Note: the PDK is modified. The flow below ran on IHP SG13G2 with a modified .lib file, in which the cells' delays, pin capacitances and power were randomly rescaled. The results are therefore not those of the original IHP SG13G2. The other PDK files (.lef, .gds, wire RC) are unchanged.

===== src/rtl/lt_spi_master.sv =====
// SPI master (mode 0, MSB first) issuing fixed 40-bit register-access frames
// to the lt_avalon_out slave, plus a synchroniser for the slave's sint line.
module lt_spi_master #(
  parameter int unsigned CLK_DIV = 4,
  parameter int unsigned CS_GAP  = 4
) (
  input  logic        clk,
  input  logic        rst,
  input  logic        cmd_valid,
  output logic        cmd_ready,
  input  logic        cmd_write,
  input  logic [6:0]  cmd_addr,
  input  logic [31:0] cmd_wdata,
  output logic        rsp_valid,
  output logic [31:0] rsp_rdata,
  output logic        spi_cs,
  output logic        spi_sclk,
  output logic        spi_mosi,
  input  logic        spi_miso,
  input  logic        spi_sint,
  output logic        sint_level,
  output logic        sint_rise
);

  localparam int unsigned HW = $clog2(CLK_DIV) + 1;
  localparam int unsigned GW = (CS_GAP > 1) ? $clog2(CS_GAP) : 1;
  localparam logic [HW-1:0] H_LAST = HW'(CLK_DIV - 1);
  localparam logic [GW-1:0] G_LAST = GW'(CS_GAP - 1);

  localparam logic [2:0] ST_IDLE  = 3'd0;
  localparam logic [2:0] ST_SETUP = 3'd1;
  localparam logic [2:0] ST_SHIFT = 3'd2;
  localparam logic [2:0] ST_HOLD  = 3'd3;
  localparam logic [2:0] ST_GAP   = 3'd4;

  logic [2:0]    state;
  logic [39:0]   sreg;
  logic [31:0]   rx;
  logic [HW-1:0] hcnt;
  logic [5:0]    bcnt;
  logic [GW-1:0] gcnt;
  logic          sint_ff1;
  logic          sint_prev;

  assign cmd_ready = (state == ST_IDLE) & ~rst;
  // MOSI comes straight from the shift register MSB; the register is zero outside a frame.
  assign spi_mosi  = sreg[39];

  always_ff @(posedge clk or posedge rst) begin
    if (rst) begin
      state     <= ST_IDLE;
      spi_cs    <= 1'b1;
      spi_sclk  <= 1'b0;
      sreg      <= '0;
      rx        <= '0;
      hcnt      <= '0;
      bcnt      <= '0;
      gcnt      <= '0;
      rsp_valid <= 1'b0;
      rsp_rdata <= '0;
    end else begin
      rsp_valid <= 1'b0;
      case (state)
        ST_IDLE: begin
          if (cmd_valid) begin
            sreg   <= {cmd_write, cmd_addr, cmd_write ? cmd_wdata : 32'h0};
            spi_cs <= 1'b0;
            hcnt   <= '0;
            state  <= ST_SETUP;
          end
        end
        ST_SETUP: begin
          if (hcnt == H_LAST) begin
            hcnt     <= '0;
            bcnt     <= '0;
            spi_sclk <= 1'b1;
            state    <= ST_SHIFT;
          end else begin
            hcnt <= hcnt + 1'b1;
          end
        end
        ST_SHIFT: begin
          if (hcnt != H_LAST) begin
            hcnt <= hcnt + 1'b1;
          end else begin
            hcnt <= '0;
            if (spi_sclk) begin
              // End of high phase: sample MISO; only the last 32 samples survive in rx.
              spi_sclk <= 1'b0;
              rx       <= {rx[30:0], spi_miso};
              if (bcnt != 6'd39)
                sreg <= {sreg[38:0], 1'b0};
            end else if (bcnt == 6'd39) begin
              state <= ST_HOLD;
            end else begin
              bcnt     <= bcnt + 1'b1;
              spi_sclk <= 1'b1;
            end
          end
        end
        ST_HOLD: begin
          if (hcnt == H_LAST) begin
            hcnt      <= '0;
            spi_cs    <= 1'b1;
            sreg      <= '0;
            rsp_valid <= 1'b1;
            rsp_rdata <= rx;
            gcnt      <= '0;
            state     <= ST_GAP;
          end else begin
            hcnt <= hcnt + 1'b1;
          end
        end
        ST_GAP: begin
          if (gcnt == G_LAST)
            state <= ST_IDLE;
          else
            gcnt <= gcnt + 1'b1;
        end
        default: state <= ST_IDLE;
      endcase
    end
  end

  always_ff @(posedge clk or posedge rst) begin
    if (rst) begin
      sint_ff1   <= 1'b0;
      sint_level <= 1'b0;
      sint_prev  <= 1'b0;
      sint_rise  <= 1'b0;
    end else begin
      sint_ff1   <= spi_sint;
      sint_level <= sint_ff1;
      sint_prev  <= sint_level;
      sint_rise  <= sint_level & ~sint_prev;
    end
  end

endmodule


===== config.mk =====
export PLATFORM = ihp-sg13g2
export DESIGN_NAME = lt_spi_master
export DESIGN_NICKNAME = d
export VERILOG_FILES = /design/src/rtl/lt_spi_master.sv
export SDC_FILE = /design/constraint.sdc
export NUM_CORES = 1
export LEC_CHECK = 0
export ABC_AREA = 1
export CORE_ASPECT_RATIO = 1.5
export CORE_MARGIN = 24
export CORE_UTILIZATION = 45
export CTS_CLUSTER_SIZE = 8
export DETAILED_ROUTE_END_ITERATION = 12
export DONT_BUFFER_PORTS = 1
export LIB_FILES = /design/modified/sg13g2_stdcell_typ_1p20V_25C.lib
export PLACE_DENSITY = 0.74
export SYNTH_ARGS = -nofsm -noshare
export SYNTH_HDL_FRONTEND = slang
export SYNTH_SLANG_ARGS = --single-unit

===== constraint.sdc =====
create_clock -name clk -period 2.7 [get_ports clk]
set_input_delay 0.27 -clock clk [delete_from_list [all_inputs] [get_ports clk]]
set_output_delay 0.27 -clock clk [all_outputs]
set_load 0.005 [all_outputs]

===== ihp-sg13g2_excerpts/config.mk =====
# Excerpt of ihp-sg13g2/config.mk
# The design's config.mk overrides what is set with ?=.
export DONT_USE_CELLS += \
sg13g2_lgcp_1 \
sg13g2_sighold \
sg13g2_slgcp_1 \
sg13g2_dfrbp_2
export IO_PLACER_V ?= Metal2
export IO_PLACER_H ?= Metal3
export MIN_ROUTING_LAYER    ?= Metal2
export MAX_ROUTING_LAYER    ?= Metal5

===== ihp-sg13g2_excerpts/tech.lef =====
# Excerpt of ihp-sg13g2/lef/sg13g2_tech.lef
LAYER Metal1
  TYPE ROUTING ;
  DIRECTION HORIZONTAL ;
  PITCH 0.42 ;
  WIDTH 0.16 ;
END Metal1
LAYER Metal2
  TYPE ROUTING ;
  DIRECTION VERTICAL ;
  PITCH 0.48 ;
  WIDTH 0.20 ;
END Metal2
LAYER Metal3
  TYPE ROUTING ;
  DIRECTION HORIZONTAL ;
  PITCH 0.42 ;
  WIDTH 0.20 ;
END Metal3
LAYER Metal4
  TYPE ROUTING ;
  DIRECTION VERTICAL ;
  PITCH 0.48 ;
  WIDTH 0.20 ;
END Metal4
LAYER Metal5
  TYPE ROUTING ;
  DIRECTION HORIZONTAL ;
  PITCH 0.42 ;
  WIDTH 0.20 ;
END Metal5
# Excerpt of ihp-sg13g2/lef/sg13g2_stdcell.lef
SITE CoreSite
  CLASS CORE ;
  SIZE 0.48 BY 3.78 ;
END CoreSite

===== ihp-sg13g2_excerpts/setRC.tcl =====
# Excerpt of ihp-sg13g2/setRC.tcl
# kohm/um and pF/um, for estimates until the routed wires are extracted.
set_layer_rc -layer Metal2 -resistance 2.53519E-03 -capacitance 1.69121E-04
set_layer_rc -layer Metal3 -resistance 1.54329E-03 -capacitance 1.82832E-04
set_layer_rc -layer Metal4 -resistance 6.31424E-04 -capacitance 1.66454E-04
set_layer_rc -layer Metal5 -resistance 6.84051E-04 -capacitance 8.57431E-05
set_wire_rc -signal -resistance 2.07259E-03 -capacitance 1.73072E-04
set_wire_rc -clock -resistance 2.48603E-03 -capacitance 1.44812E-04

===== ihp-sg13g2_excerpts/modified/cells.lib =====
/* modified .lib (not the original values) */
/* An excerpt, not the whole library; the values are the modified ones that the flow read. Cells:
   for some kinds of gate, the type with the most total area after synthesis of the first run. It
   also covers part of the worst setup path after layout of the first run. Some of that path's arcs
   have their delay table, with only the index points near the path's slews and loads. Further
   tables are examples, with their first few index points only. Other cells, attributes and tables
   are omitted. */
/* /design/modified/sg13g2_stdcell_typ_1p20V_25C.lib (modified) */
library (sg13g2_stdcell_typ_1p20V_25C) {
  delay_model : table_lookup;
  capacitive_load_unit (1,pf);
  leakage_power_unit : "1pW";
  time_unit : "1ns";
  voltage_unit : "1V";
  input_threshold_pct_fall : 50;
  input_threshold_pct_rise : 50;
  nom_voltage : 1.2;
  output_threshold_pct_fall : 50;
  output_threshold_pct_rise : 50;
  slew_lower_threshold_pct_fall : 20;
  slew_lower_threshold_pct_rise : 20;
  slew_upper_threshold_pct_fall : 80;
  slew_upper_threshold_pct_rise : 80;
  power_lut_template (POWER_7x7ds1) {
    variable_1 : input_transition_time;
    variable_2 : total_output_net_capacitance;
  }
  lu_table_template (TIMING_DELAY_7x7ds1) {
    variable_1 : input_net_transition;
    variable_2 : total_output_net_capacitance;
  }
  power_lut_template (passive_POWER_7x1ds1) {
    variable_1 : input_transition_time;
  }
  cell (sg13g2_a21oi_1) {
    area : 9.072;
    cell_leakage_power : 69.831;
    pin (Y) {
      direction : "output";
      function : "!((A1*A2)+B1)";
      timing () {
        related_pin : "A1";
        timing_sense : negative_unate;
        timing_type : combinational;
        cell_rise (TIMING_DELAY_7x7ds1) {
          index_1 ("0.0186, 0.0966, 0.174");
          index_2 ("0.001, 0.0234, 0.039");
          values ( \
            "0.0375282, 0.142962, 0.214989", \
            "0.0581182, 0.16893, 0.241295", \
            "0.0693893, 0.190762, 0.264048" \
          );
        }
      }
    }
    pin (A1) {
      direction : "input";
      capacitance : 0.00280295;
    }
    pin (A2) {
      direction : "input";
      capacitance : 0.00283603;
    }
    pin (B1) {
      direction : "input";
      capacitance : 0.00267681;
    }
  }
  cell (sg13g2_buf_1) {
    area : 7.2576;
    pin (X) {
      direction : "output";
      function : "A";
      timing () {
        related_pin : "A";
        timing_sense : positive_unate;
        timing_type : combinational;
        cell_rise (TIMING_DELAY_7x7ds1) {
          index_1 ("0.0186, 0.0966");
          index_2 ("0.039, 0.0648");
          values ( \
            "0.136646, 0.198504", \
            "0.165872, 0.227633" \
          );
        }
      }
    }
    pin (A) {
      direction : "input";
      capacitance : 0.00269343;
    }
  }
  cell (sg13g2_buf_8) {
    area : 23.5872;
    cell_leakage_power : 706.544;
    pin (X) {
      direction : "output";
      function : "A";
    }
    pin (A) {
      direction : "input";
      capacitance : 0.0101933;
    }
  }
  cell (sg13g2_dfrbpq_1) {
    area : 48.9888;
    cell_leakage_power : 428.833;
    pin (Q) {
      direction : "output";
      function : "IQ";
      timing () {
        related_pin : "CLK";
        timing_sense : non_unate;
        timing_type : rising_edge;
        cell_rise (TIMING_DELAY_7x7ds1) {
          index_1 ("0.0186, 0.0966");
          index_2 ("0.0234, 0.039");
          values ( \
            "0.201616, 0.241034", \
            "0.236329, 0.275852" \
          );
        }
      }
    }
    pin (CLK) {
      direction : "input";
      capacitance : 0.00310204;
      internal_power () {
        rise_power (passive_POWER_7x1ds1) {
          index_1 ("0.0186, 0.0966");
          values ( \
            "0.0122619, 0.0118332" \
          );
        }
      }
    }
    pin (D) {
      direction : "input";
      capacitance : 0.00158997;
    }
    pin (RESET_B) {
      direction : "input";
      capacitance : 0.00569706;
    }
    ff (IQ,IQN) {
      clear : "RESET_B'";
      clocked_on : "CLK";
      next_state : "D";
    }
  }
  cell (sg13g2_inv_1) {
    area : 5.4432;
    cell_leakage_power : 61.1131;
    pin (Y) {
      direction : "output";
      function : "!(A)";
    }
    pin (A) {
      direction : "input";
      capacitance : 0.00364166;
    }
  }
  cell (sg13g2_inv_2) {
    area : 7.2576;
    pin (Y) {
      direction : "output";
      function : "!(A)";
      timing () {
        related_pin : "A";
        timing_sense : negative_unate;
        timing_type : combinational;
        cell_fall (TIMING_DELAY_7x7ds1) {
          index_1 ("0.0966, 0.174, 0.3294");
          index_2 ("0.001, 0.0468");
          values ( \
            "0.0260058, 0.0891092", \
            "0.0326513, 0.114904", \
            "0.0409889, 0.153426" \
          );
        }
      }
    }
    pin (A) {
      direction : "input";
      capacitance : 0.0072071;
    }
  }
  cell (sg13g2_nand2_1) {
    area : 7.2576;
    cell_leakage_power : 80.4331;
    pin (Y) {
      direction : "output";
      function : "!(A*B)";
      timing () {
        related_pin : "B";
        timing_sense : negative_unate;
        timing_type : combinational;
        cell_rise (TIMING_DELAY_7x7ds1) {
          index_1 ("0.0186, 0.0966, 0.174");
          index_2 ("0.001, 0.0234");
          values ( \
            "0.0180058, 0.0613612", \
            "0.0355209, 0.0907616", \
            "0.0448378, 0.114308" \
          );
        }
        cell_fall (TIMING_DELAY_7x7ds1) {
          index_1 ("0.0186, 0.0966");
          index_2 ("0.001, 0.0234, 0.039");
          values ( \
            "0.0238414, 0.087159, 0.130464", \
            "0.0405922, 0.112241, 0.156079" \
          );
        }
      }
      internal_power () {
        related_pin : "B";
        rise_power (POWER_7x7ds1) {
          index_1 ("0.0186, 0.0966");
          index_2 ("0.001, 0.0234, 0.039");
          values ( \
            "0.00145779, 0.00156805, 0.00154961", \
            "0.00134379, 0.00146632, 0.0014702" \
          );
        }
      }
    }
    pin (A) {
      direction : "input";
      capacitance : 0.00300137;
    }
    pin (B) {
      direction : "input";
      capacitance : 0.00309724;
    }
  }
  cell (sg13g2_nor2_2) {
    area : 10.8864;
    cell_leakage_power : 160.885;
    pin (Y) {
      direction : "output";
      function : "!(A+B)";
      timing () {
        related_pin : "A";
        timing_sense : negative_unate;
        timing_type : combinational;
        cell_rise (TIMING_DELAY_7x7ds1) {
          index_1 ("0.0186, 0.0966, 0.174");
          index_2 ("0.001, 0.0234, 0.039");
          values ( \
            "0.0342733, 0.0923966, 0.131857", \
            "0.0545734, 0.119101, 0.159254", \
            "0.0648936, 0.139835, 0.18233" \
          );
        }
      }
    }
    pin (A) {
      direction : "input";
      capacitance : 0.00591939;
    }
    pin (B) {
      direction : "input";
      capacitance : 0.00571641;
    }
  }
  cell (sg13g2_o21ai_1) {
    area : 9.072;
    cell_leakage_power : 75.984;
    pin (Y) {
      direction : "output";
      function : "!((A1+A2)*B1)";
      timing () {
        related_pin : "A2";
        timing_sense : negative_unate;
        timing_type : combinational;
        cell_rise (TIMING_DELAY_7x7ds1) {
          index_1 ("0.0966, 0.174");
          index_2 ("0.001, 0.0234");
          values ( \
            "0.0729548, 0.209153", \
            "0.0900899, 0.23804" \
          );
        }
      }
      internal_power () {
        related_pin : "B1";
        rise_power (POWER_7x7ds1) {
          index_1 ("0.0186, 0.0966");
          index_2 ("0.001, 0.0234, 0.039");
          values ( \
            "0.0012946, 0.00168719, 0.00168136", \
            "0.00117737, 0.00150676, 0.00153655" \
          );
        }
      }
    }
    pin (A1) {
      direction : "input";
      capacitance : 0.00316926;
    }
    pin (A2) {
      direction : "input";
      capacitance : 0.00314016;
    }
    pin (B1) {
      direction : "input";
      capacitance : 0.00301705;
    }
  }
  cell (sg13g2_xor2_1) {
    area : 14.5152;
    cell_leakage_power : 97.953;
    pin (X) {
      direction : "output";
      function : "(A^B)";
      timing () {
        related_pin : "A";
        timing_sense : non_unate;
        timing_type : combinational;
        cell_rise (TIMING_DELAY_7x7ds1) {
          index_1 ("0.0186, 0.0966");
          index_2 ("0.001, 0.0234, 0.039");
          values ( \
            "0.0622498, 0.202107, 0.297895", \
            "0.09258, 0.237193, 0.333293" \
          );
        }
      }
    }
    pin (A) {
      direction : "input";
      capacitance : 0.00608999;
    }
    pin (B) {
      direction : "input";
      capacitance : 0.00544375;
    }
  }
}

The following results are with the modified .lib, not the original.
The excerpt's cells in the synthesized netlist of the first run --
Cells by type:
- dfrbpq_1 | count 125, total area 6123.6 sq um
- nand2_1 | count 219, total area 1589.4 sq um
- o21ai_1 | count 105, total area 952.6 sq um
- inv_1 | count 87, total area 473.6 sq um
- buf_8 | count 18, total area 424.6 sq um
- a21oi_1 | count 10, total area 90.7 sq um
- nor2_2 | count 6, total area 65.3 sq um
- buf_1 | count 6, total area 43.5 sq um
- inv_2 | count 3, total area 21.8 sq um
- xor2_1 | count 1, total area 14.5 sq um
- other types (12) | count 85, total area 1065.1 sq um
- total | count 665, total area 10864.6 sq um

Cell delays on the worst setup path of the routed design of the first run --
With extracted wires. A load is pins plus wire; the timer also models wire resistance, so a delay can differ from the table's value at that load.
Start of the path: path kind reg-to-reg, launch clock arrival 0.3158 ns
Arcs:
- dfrbpq_1 | arc CLK->Q, edges rise->rise, input wire delay 0.0000 ns, slew at the input 0.0194 ns, fanout 7, load 0.0338 pF, arc delay 0.2280 ns
- inv_2 | arc A->Y, edges rise->fall, input wire delay 0.0004 ns, slew at the input 0.1294 ns, fanout 4, load 0.0202 pF, arc delay 0.0585 ns
- nand2_2 | arc A->Y, edges fall->rise, input wire delay 0.0002 ns, slew at the input 0.0428 ns, fanout 2, load 0.0117 pF, arc delay 0.0294 ns
- buf_1 | arc A->X, edges rise->rise, input wire delay 0.0001 ns, slew at the input 0.0356 ns, fanout 8, load 0.0390 pF, arc delay 0.1426 ns
- nand2_1 | arc A->Y, edges rise->fall, input wire delay 0.0008 ns, slew at the input 0.1412 ns, fanout 6, load 0.0256 pF, arc delay 0.1330 ns
- buf_1 | arc A->X, edges fall->fall, input wire delay 0.0002 ns, slew at the input 0.1121 ns, fanout 5, load 0.0201 pF, arc delay 0.1185 ns
- buf_1 | arc A->X, edges fall->fall, input wire delay 0.0003 ns, slew at the input 0.0616 ns, fanout 8, load 0.0342 pF, arc delay 0.1296 ns
- buf_1 | arc A->X, edges fall->fall, input wire delay 0.0006 ns, slew at the input 0.0960 ns, fanout 5, load 0.0194 pF, arc delay 0.1132 ns
- buf_1 | arc A->X, edges fall->fall, input wire delay 0.0003 ns, slew at the input 0.0595 ns, fanout 8, load 0.0354 pF, arc delay 0.1311 ns
- o21ai_1 | arc A2->Y, edges fall->rise, input wire delay 0.0004 ns, slew at the input 0.0990 ns, fanout 1, load 0.0041 pF, arc delay 0.0922 ns
- nand2_1 | arc B->Y, edges rise->fall, input wire delay 0.0000 ns, slew at the input 0.0712 ns, fanout 1, load 0.0068 pF, arc delay 0.0530 ns
- nand2_1 | arc B->Y, edges fall->rise, input wire delay 0.0001 ns, slew at the input 0.0458 ns, fanout 1, load 0.0028 pF, arc delay 0.0279 ns
End of the path: arrival 1.5762 ns, data required time 2.9160 ns, path slack 1.3398 ns

The following results are with the modified .lib, not the original.
==> impl_metrics.py, run 1 <==
metrics = {
    "outcome": {
        "outcome": "finished, violations left",
        "violations": "fanout limit",
    },
    "timing": {
        "setup_ws_ns": 1.34,
        "clock_skew_ns": 0.0189,
        "period_needed_ns": 1.36,
        "drv_fanout": 1,
        "setup_viol": 0,
        "rsz0062_at_grt": "no",
        "post-route-period-util": 0.504,
        "hold_viol_final": 0,
        "slew_viol_final": 0,
        "tightest_slew_ns": 0.223,
        "fmax_mhz": 735,
        "fin_hold_ws_ns": 0.0279,
        "fin_setup_tns_ns": 0,
        "max-slew-margin-rel": 0.911,
    },
    "synth": {
        "avgSynthCellArea_um2": 16.3,
        "yosysTopAreaCell": "dfrbpq_1",
        "synth.top_cell.area_share": 0.564,
        "synth_area_leaders": "dfrbpq_1, nand2_1, o21ai_1, nand2_2, inv_1",
        "synth_cells": 665,
        "ys_types": 22,
        "synthesis.area_mm2": 0.0109,
        "yosys_most_used_dff": "dfrbpq_1",
        "synth_common_cells": "nand2_1, dfrbpq_1, o21ai_1, inv_1, nand2_2",
        "synthMostInstantiatedCell": "nand2_1",
        "ys_warn_count": 1,
        "ys_seq_elements": 125,
        "ys_seq_area_frac": 0.564,
        "syn_nets": 710,
    },
    "floorplan": {
        "die_h_um": 238,
        "core-area_mm2": 0.0235,
        "start_util": 0.463,
        "ios": 84,
        "dieArea_mm2": 0.0417,
        "placementRows": 49,
        "die_x_um": 175,
        "taps": 0,
    },
    "global_routing": {
        "antenna_found_initial": 0,
        "first_global_vias": 4540,
        "grt_usage": 0.0581,
        "grt_start_max_net_pins": 17,
        "gr-total-overflow": 0,
        "grt_pass1_wl_um": 28800,
    },
    "clock_tree": {
        "clk_pin_slew_ns": 0.02,
        "clock_latency_ns": 0.33,
        "postCtsSetupBuffers": 0,
        "cts-root-buf": "buf_8",
        "clockBufferDepth": 3,
        "cts_tree": "built",
        "cts-htree-levels": 5,
        "cts-buffers-inserted": 49,
        "clock-sinks": 125,
    },
    "layout": {
        "syn2layout_area_growth_pct": 11.7,
        "drive_gt1_frac": 0.146,
        "nets": 791,
        "fillCellCount": 1279,
        "num_antenna_cells": 0,
    },
    "place": {
        "gp_congestion": 0.524,
        "dp_hpwl_um": 13600,
        "place_ws_ns": 1.34,
        "portBuffers": 0,
    },
    "run": {
        "cap_violations": 0,
    },
    "routing": {
        "route.detailed.drc": 0,
        "dr_wl_metal4_um": 302,
        "drtAntennaViolNets": 0,
        "vias": 4401,
        "drt-metal2-wl_um": 9850,
        "post_drt_wl_per_cell_um": 23.8,
        "drt_iter0_drc": 232,
        "top_layer": "Metal4",
        "vias_per_cell": 5.89,
        "wl_metal3_um": 7650,
        "totalWireLength_um": 17800,
        "firstDrtPassIters": 4,
    },
    "setup_path": {
        "critPathRequiredTime_ns": 2.92,
        "cp_data_arrival_time_ns": 1.58,
        "reg2reg_from": "state[2]",
        "crit_fanout": 8,
        "timing.setup.critical_path_class": "reg -> reg",
        "worstReg2RegEnd": "sreg[20]",
        "cp-end-kind": "flop",
        "cp-start-kind": "flop",
        "reg2reg_depth": 11,
        "r2r_slack_ns": 1.34,
    },
    "pwr": {
        "p_sw_frac": 0.231,
        "power.switching_mw": 1.69,
        "vdd.ir_drop.worst_v": 0.0187,
        "p_per_area_mw_per_mm2": 600,
        "combinationalPowerShare": 0.148,
        "p_clk_frac": 0.373,
        "p_leak_nw": 618,
        "p_seq_frac": 0.478,
        "internal-power_mw": 5.60,
    },
    "min_path": {
        "whs_path_depth": 2,
        "min_from": "cmd_wdata[0]",
        "min_to": "sreg[0]",
        "hp-class": "in -> reg",
    },
}
-- repair_timing --
| item | 4_1_cts | 5_1_grt |
|---|---|---|
| hold buffers | 1 | 0 |
| gates resized for setup | 0 | 0 |
| hold endpoints to repair | 1 | 0 |
-- cells by family after synthesis --
family / Yosys count / synth area share
buffers and inverters: 124 / 0.116
xor gates and xnor gates: 1 / 0.00134
AOI/OAI and AO/OA: 116 / 0.0972
DFF: 125 / 0.564
and+or+nand+nor: 299 / 0.222
-- registers in the layout, indices dropped and copies added, names as in the netlist --
register,flops
bcnt,6
gcnt,2
hcnt,3
rsp_rdata,32
rsp_valid,1
rx,32
sint_ff1,1
sint_level,1
sint_prev,1
sint_rise,1
spi_cs,1
spi_sclk,1
sreg,40
state,3
-- layer usage --
metal | track usage | up-vias
Metal3 | 0.0901 | 73
Metal2 | 0.148 | 1997
Metal1 | - | 2331
Metal4 | 0 | 0
Metal5 | 0 | -
-- worst max-delay path: stages, from the launching register on --
cell,delay (ns)
dfrbpq_1,0.23
inv_2,0.06
nand2_2,0.03
buf_1,0.14
nand2_1,0.13
buf_1,0.12
buf_1,0.13
buf_1,0.11
buf_1,0.13
o21ai_1,0.09
nand2_1,0.05
nand2_1,0.03
-- cells in the final DEF (no fill, tap or decap), types with 2 or more instances in the layout --
| cell | synthesis | layout |
|---|---|---|
| buf_8 | 18 | 33 |
| buf_2 | 4 | 5 |
| o21ai_1 | 105 | 105 |
| nand3_1 | 17 | 17 |
| nand2b_1 | 2 | 2 |
| dfrbpq_1 | 125 | 125 |
| nand4_1 | 3 | 3 |
| buf_16 | 5 | 16 |
| inv_2 | 3 | 3 |
| inv_1 | 87 | 87 |
| a21oi_1 | 10 | 10 |
| nor2_1 | 5 | 5 |
| nand2_2 | 44 | 44 |
| nor2_2 | 6 | 6 |
| nand2_1 | 219 | 219 |
| buf_1 | 6 | 60 |
-- power groups by stage --
| stage | logic [mW] | registers, mW | clock network (mW) |
|---|---|---|---|
| after detailed placement | 1.08 | 3.50 | 0 |
| after floorplan | 1.34 | 3.45 | 0 |
| after global routing | 1.22 | 3.51 | 2.86 |
| after global placement | 1.03 | 3.49 | 0 |
| after CTS | 1.09 | 3.49 | 2.76 |
| final | 1.08 | 3.48 | 2.72 |
-- worst max-delay path by stage --
stage                     end  cells past startpoint  startpoint  slack, ns
CTS                  sreg[20]                     11    state[2]       1.34
global placement     sreg[23]                     11    state[2]       1.40
finish               sreg[20]                     11    state[2]       1.34
global route         sreg[20]                     11    state[2]       1.21
floorplan           cmd_ready                      3         rst       0.41
detailed placement   sreg[23]                     11    state[2]       1.34
-- layout make-up --
class,count,area (um^2),area share
multi-input cells,416,3480,0.287
clock buffers,52,1530,0.126
repair buffers,63,470,0.0387
flip-flops and latches,125,6120,0.505
inverters,91,530,0.0437
-- metrics by stage --
stage / instances / power (mW) / area [um^2] / util
after global routing: 747 / 7.59 / 12100 / 0.517
after CTS: 747 / 7.33 / 12100 / 0.517
after detailed placement: 694 / 4.58 / 10600 / 0.451
final: 747 / 7.29 / 12100 / 0.517
after floorplan: 665 / 4.80 / 10900 / -
after global placement: 694 / 4.52 / 10600 / 0.451
(Power assumes the default switching activity.)
==> inputs of run 2 (changes only) <==
==> constraint.sdc (replaced) <==
create_clock -name clk -period 1.32 [get_ports clk]
set_input_delay 0.132 -clock clk [delete_from_list [all_inputs] [get_ports clk]]
set_output_delay 0.132 -clock clk [all_outputs]
set_load 0.005 [all_outputs]
The following results are with the modified .lib, not the original.
==> run 2 against run 1 <==
Against the previous run:
- the flow still finishes with violations (fanout limit)
- sequential power increased by 100%
- clock power grew 110%
- combinational power increased by 120%
- register-to-register slack worse by 1.2 ns
- maximum frequency grew 12%
- count of clock-buffer cells in the layout unchanged
- sequential share of layout area decreased by 3.0 points
- via count rose by 5.2%
- non-clock buffer count increased by 49
- utilization is 3.3 points higher
- critical endpoint is now sreg[39]
- largest power group unchanged
==> impl_metrics.py, run 2 (synthesized netlist as in run 1, its figures left out) <==
metrics = {
    "outcome": {
        "outcome": "finished, violations left",
        "violations": "fanout limit",
    },
    "clock_tree": {
        "clk_pin_slew_ns": 0.02,
        "clock-sinks": 125,
        "clock_latency_ns": 0.34,
        "cts-root-buf": "buf_8",
        "clockBufferDepth": 3,
        "cts-htree-levels": 5,
        "cts_tree": "built",
        "cts-buffers-inserted": 49,
    },
    "routing": {
        "vias_per_cell": 5.82,
        "firstDrtPassIters": 5,
        "drt_iter0_drc": 222,
        "dr_wl_metal4_um": 527,
        "route.detailed.drc": 0,
        "drt-metal2-wl_um": 10900,
        "drtAntennaViolNets": 0,
        "totalWireLength_um": 19400,
        "wl_metal3_um": 8010,
        "vias": 4630,
        "post_drt_wl_per_cell_um": 24.4,
    },
    "global_routing": {
        "first_global_vias": 4742,
        "antenna_found_initial": 0,
        "grt_usage": 0.0636,
        "gr-total-overflow": 0,
        "grt_pass1_wl_um": 31100,
        "grt_start_max_net_pins": 17,
    },
    "pwr": {
        "p_per_area_mw_per_mm2": 1180,
        "p_leak_nw": 606,
        "vdd.ir_drop.worst_v": 0.0157,
    },
    "setup_path": {
        "worstReg2RegEnd": "sreg[39]",
        "slowest_stage": "dfrbpq_1",
        "path_cells": "nor2_2, nand3_1, nor2_2, nand2_2, nand2_2, buf_2, buf_1, nand2_1, nand2_1",
        "cp-start-kind": "flop",
        "cp-end-kind": "flop",
        "critPathRequiredTime_ns": 1.54,
        "crit_fanout": 8,
        "slowest_delay_ns": 0.22,
        "r2r_slack_ns": 0.11,
        "reg2reg_depth": 9,
        "cp_data_arrival_time_ns": 1.43,
        "reg2reg_from": "state[0]",
        "timing.setup.critical_path_class": "reg -> reg",
    },
    "timing": {
        "slew_viol_final": 0,
        "max-slew-margin-rel": 0.910,
        "drv_fanout": 1,
        "clock_skew_ns": 0.0184,
        "period_needed_ns": 1.21,
        "fin_setup_tns_ns": 0,
        "setup_viol": 0,
        "post-route-period-util": 0.920,
        "fmax_mhz": 824,
        "hold_viol_final": 0,
        "fin_hold_ws_ns": 0.0509,
        "tightest_slew_ns": 0.226,
        "rsz0062_at_grt": "no",
    },
    "floorplan": {
        "placementRows": 49,
        "start_util": 0.463,
        "die_h_um": 238,
        "dieArea_mm2": 0.0417,
        "core-area_mm2": 0.0235,
        "die_x_um": 175,
        "ios": 84,
        "taps": 0,
    },
    "layout": {
        "multi_input_area_mm2": 0.00348,
        "nets": 840,
        "final_cell_mix": "nand2_1, dfrbpq_1, o21ai_1, inv_1, buf_1",
        "drive_gt1_frac": 0.149,
        "register_area_mm2": 0.00612,
        "layout_commonest_cell": "nand2_1",
        "num_antenna_cells": 0,
        "biggestRegsByFlops": "sreg (40), rsp_rdata (32), rx (32)",
        "syn2layout_area_growth_pct": 18.7,
        "largest-register": "sreg",
        "largest_register_ffs": 40,
        "fillCellCount": 1190,
    },
    "min_path": {
        "min_from": "cmd_write",
        "whs_path_depth": 4,
        "hp-class": "in -> reg",
        "min_to": "sreg[9]",
    },
    "place": {
        "dp_hpwl_um": 13800,
        "portBuffers": 0,
        "gp_congestion": 0.514,
    },
    "run": {
        "cap_violations": 0,
    },
}
[run 2: worst max-delay path, delay by kind of cell (launching register included)]
family	cells	cell delay, ns
buffers and inverters	2	0.30
flip-flops	1	0.22
AND/OR/NAND/NOR	7	0.59
[run 2: worst max-delay path by stage]
stage / start / end / slack (ns) / depth (start not counted)
floorplan: rst / bcnt[0] / 0.08 / 1
global placement: state[0] / rx[0] / 0.16 / 8
detailed placement: state[0] / rx[2] / 0.10 / 8
CTS: state[0] / rx[1] / 0.07 / 8
global route: state[2] / sreg[39] / 0.02 / 9
finish: state[0] / sreg[39] / 0.11 / 9
[run 2: routing by layer]
metal | track usage | vias to the layer above | part of all wire
Metal2 | 0.170 | 2106 | 0.56
Metal3 | 0.0921 | 101 | 0.41
Metal1 | - | 2423 | -
Metal5 | 0 | - | 0
Metal4 | 0 | 0 | 0.027
[run 2: area by class of cell]
type                       instances  area share
clock buffer                      52       0.119
inverter                          91      0.0412
timing repair buffer             112      0.0956
sequential                       125       0.475
multi-input combinational        416       0.270
[run 2: per-stage QoR]
step	setup slack, ns	instance area [um^2]	utilization	power, mW	instances
2_1_floorplan	0.0815	10900	-	9.79	665
3_3_place_gp	0.161	10700	0.455	9.37	702
3_5_place_dp	0.101	10700	0.455	9.48	702
4_1_cts	0.0744	12900	0.549	15.2	796
5_1_grt	0.0228	12900	0.550	15.8	796
6_report	0.106	12900	0.550	15.2	796
[run 2: where the power goes]
| group | internal, mW | switching (mW) |
|---|---|---|
| sequential | 6.79 | 0.337 |
| combinational | 0.803 | 1.62 |
| clock | 4.03 | 1.61 |
[run 2: what timing repair did]
item,CTS,global route
setup buffers,0,0
resized for setup,0,2
endpoints found under the hold margin,42,0
setup endpoints to repair,0,2
hold buffers,42,0
==> inputs of run 3 (changes only) <==
--- a/config.mk
+++ b/config.mk
@@ -6,6 +6,9 @@
 export NUM_CORES = 1
 export LEC_CHECK = 0
 export ABC_AREA = 1
+export ABC_CLOCK_PERIOD_IN_PS = 1320
+export CELL_PAD_IN_SITES_DETAIL_PLACEMENT = 1
+export CELL_PAD_IN_SITES_GLOBAL_PLACEMENT = 1
 export CORE_ASPECT_RATIO = 1.5
 export CORE_MARGIN = 24
 export CORE_UTILIZATION = 45
@@ -13,7 +16,8 @@
 export DETAILED_ROUTE_END_ITERATION = 12
 export DONT_BUFFER_PORTS = 1
 export LIB_FILES = /design/modified/sg13g2_stdcell_typ_1p20V_25C.lib
-export PLACE_DENSITY = 0.74
+export PLACE_DENSITY = 0.87
+export SLEW_MARGIN = 20
 export SYNTH_ARGS = -nofsm -noshare
 export SYNTH_HDL_FRONTEND = slang
 export SYNTH_SLANG_ARGS = --single-unit
The following results are with the modified .lib, not the original.
==> run 3 against run 2 <==
Against the previous run:
- the run still ends with fanout limit unresolved
- via count is 3.3% higher
- die area stayed put
- global-route usage is 1.0 points higher
- power is 0.88% higher
- flip-flop and latch count stayed put
- utilization is 0.21 points higher
- count of clock-buffer cells in the layout stayed put
- non-clock buffer count is 6 higher
- final cell count is 0.75% higher
- sequential power hardly changed
==> impl_metrics.py, run 3 (synthesized netlist as in run 1, its figures left out) <==
metrics = {
    "outcome": {
        "outcome": "finished, violations left",
        "violations": "fanout limit",
    },
    "place": {
        "place_area_mm2": 0.0107,
        "portBuffers": 0,
        "place_ws_ns": 0.120,
        "dp.cells": 709,
        "dp_hpwl_um": 15100,
        "gp_congestion": 0.527,
    },
    "setup_path": {
        "cp-end-kind": "flop",
        "cp-start-kind": "flop",
        "critPathRequiredTime_ns": 1.53,
        "crit_fanout": 7,
        "cp_data_arrival_time_ns": 1.39,
        "timing.setup.critical_path_class": "reg -> reg",
    },
    "min_path": {
        "hp-class": "in -> reg",
    },
    "layout": {
        "finalInstanceArea_mm2": 0.0129,
        "num_antenna_cells": 0,
        "biggestRegsByFlops": "sreg (40), rsp_rdata (32), rx (32)",
        "largest-register": "sreg",
        "layout_commonest_cell": "nand2_1",
        "drive_gt1_frac": 0.155,
        "final_util": 0.552,
        "final_cells": 802,
        "syn2layout_area_growth_pct": 19.2,
        "nets": 846,
        "largest_register_ffs": 40,
        "fillCellCount": 1516,
        "final_cell_mix": "nand2_1, dfrbpq_1, o21ai_1, inv_1, buf_1",
    },
    "routing": {
        "drtAntennaViolNets": 0,
        "post_drt_wl_per_cell_um": 28.5,
        "vias_per_cell": 5.96,
        "route.detailed.drc": 0,
        "vias": 4782,
        "totalWireLength_um": 22800,
        "drt_iter0_drc": 202,
        "firstDrtPassIters": 4,
    },
    "global_routing": {
        "antenna_found_initial": 0,
        "grt_pass1_wl_um": 36000,
        "grt_usage": 0.0740,
        "first_global_vias": 5105,
        "grt_start_max_net_pins": 17,
        "gr-total-overflow": 0,
    },
    "timing": {
        "fmax_mhz": 850,
        "period_needed_ns": 1.18,
        "tightest_slew_ns": 0.234,
        "clock_skew_ns": 0.0218,
        "fin_hold_ws_ns": 0.0382,
        "fin_setup_tns_ns": 0,
        "slew_viol_final": 0,
        "rsz0062_at_grt": "no",
        "drv_fanout": 1,
        "setup_ws_ns": 0.144,
        "hold_viol_final": 0,
        "max-slew-margin-rel": 0.907,
        "setup_viol": 0,
        "post-route-period-util": 0.891,
    },
    "floorplan": {
        "ios": 84,
        "placementRows": 49,
        "start_util": 0.463,
        "die_x_um": 175,
        "taps": 0,
        "die_h_um": 238,
        "core-area_mm2": 0.0235,
        "dieArea_mm2": 0.0417,
    },
    "clock_tree": {
        "clockBufferDepth": 3,
        "clock-sinks": 125,
        "cts_tree": "built",
        "cts-buffers-inserted": 49,
        "cts-root-buf": "buf_8",
        "clk_pin_slew_ns": 0.02,
        "cts-htree-levels": 5,
        "clock_latency_ns": 0.34,
    },
    "pwr": {
        "vdd.ir_drop.worst_v": 0.0241,
        "p_leak_nw": 533,
        "power_mw": 15.3,
        "p_per_area_mw_per_mm2": 1180,
    },
    "run": {
        "cap_violations": 0,
    },
}
-- run 3: cell types whose count changed in the layout (fill, tap and decap cells not counted), sizes merged --
cell         delta
buf             +7
dlygate4sd3     -1
-- run 3: critical path, stage by stage, from the launching register on --
cell      delay, ns
dfrbpq_1       0.22
nor2_2         0.11
nand3_1        0.11
nor2_2         0.09
buf_2          0.12
buf_1          0.13
buf_1          0.15
nand2_1        0.07
o21ai_1        0.05
-- run 3: what timing repair did --
action,4_1_cts,5_1_grt
hold buffers,41,0
endpoints found under the setup margin,0,46
setup buffers,0,0
hold endpoints to repair,41,0
resized for setup,0,5
-- run 3: report_power, final --
group | internal (mW) | total [mW] | switching, mW
Combinational | 0.832 | 2.54 | 1.71
Sequential | 6.79 | 7.13 | 0.347
Clock | 4.03 | 5.64 | 1.61
Total | 11.6 | 15.3 | 3.67
-- run 3: cell type report --
| type | instances | area, um^2 | share of cell area |
|---|---|---|---|
| Timing Repair Buffer | 118 | 1280 | 0.0991 |
| Inverter | 91 | 532 | 0.0411 |
| Clock buffer | 52 | 1530 | 0.118 |
| Sequential cell | 125 | 6120 | 0.473 |
| Multi-Input combinational cell | 416 | 3480 | 0.269 |
-- run 3: worst paths after layout --
check,to,slack (ns),cells past startpoint,start
setup / recovery,rx[20],0.14,8,state[0]
max in group asynchronous,bcnt[1],0.81,3,rst
min in group asynchronous,spi_cs,0.10,2,rst
hold reg to reg,sint_level,0.18,0,sint_ff1
hold / removal,state[0],0.04,6,cmd_valid
setup reg to reg,rx[20],0.14,8,state[0]
-- run 3: per-layer routing --
metal / GRT usage / vias up / wire [um]
Metal5: 0 / - / 21
Metal4: 0.00357 / 3 / 891
Metal3: 0.0991 / 103 / 8630
Metal2: 0.205 / 2232 / 13300
Metal1: - / 2444 / -
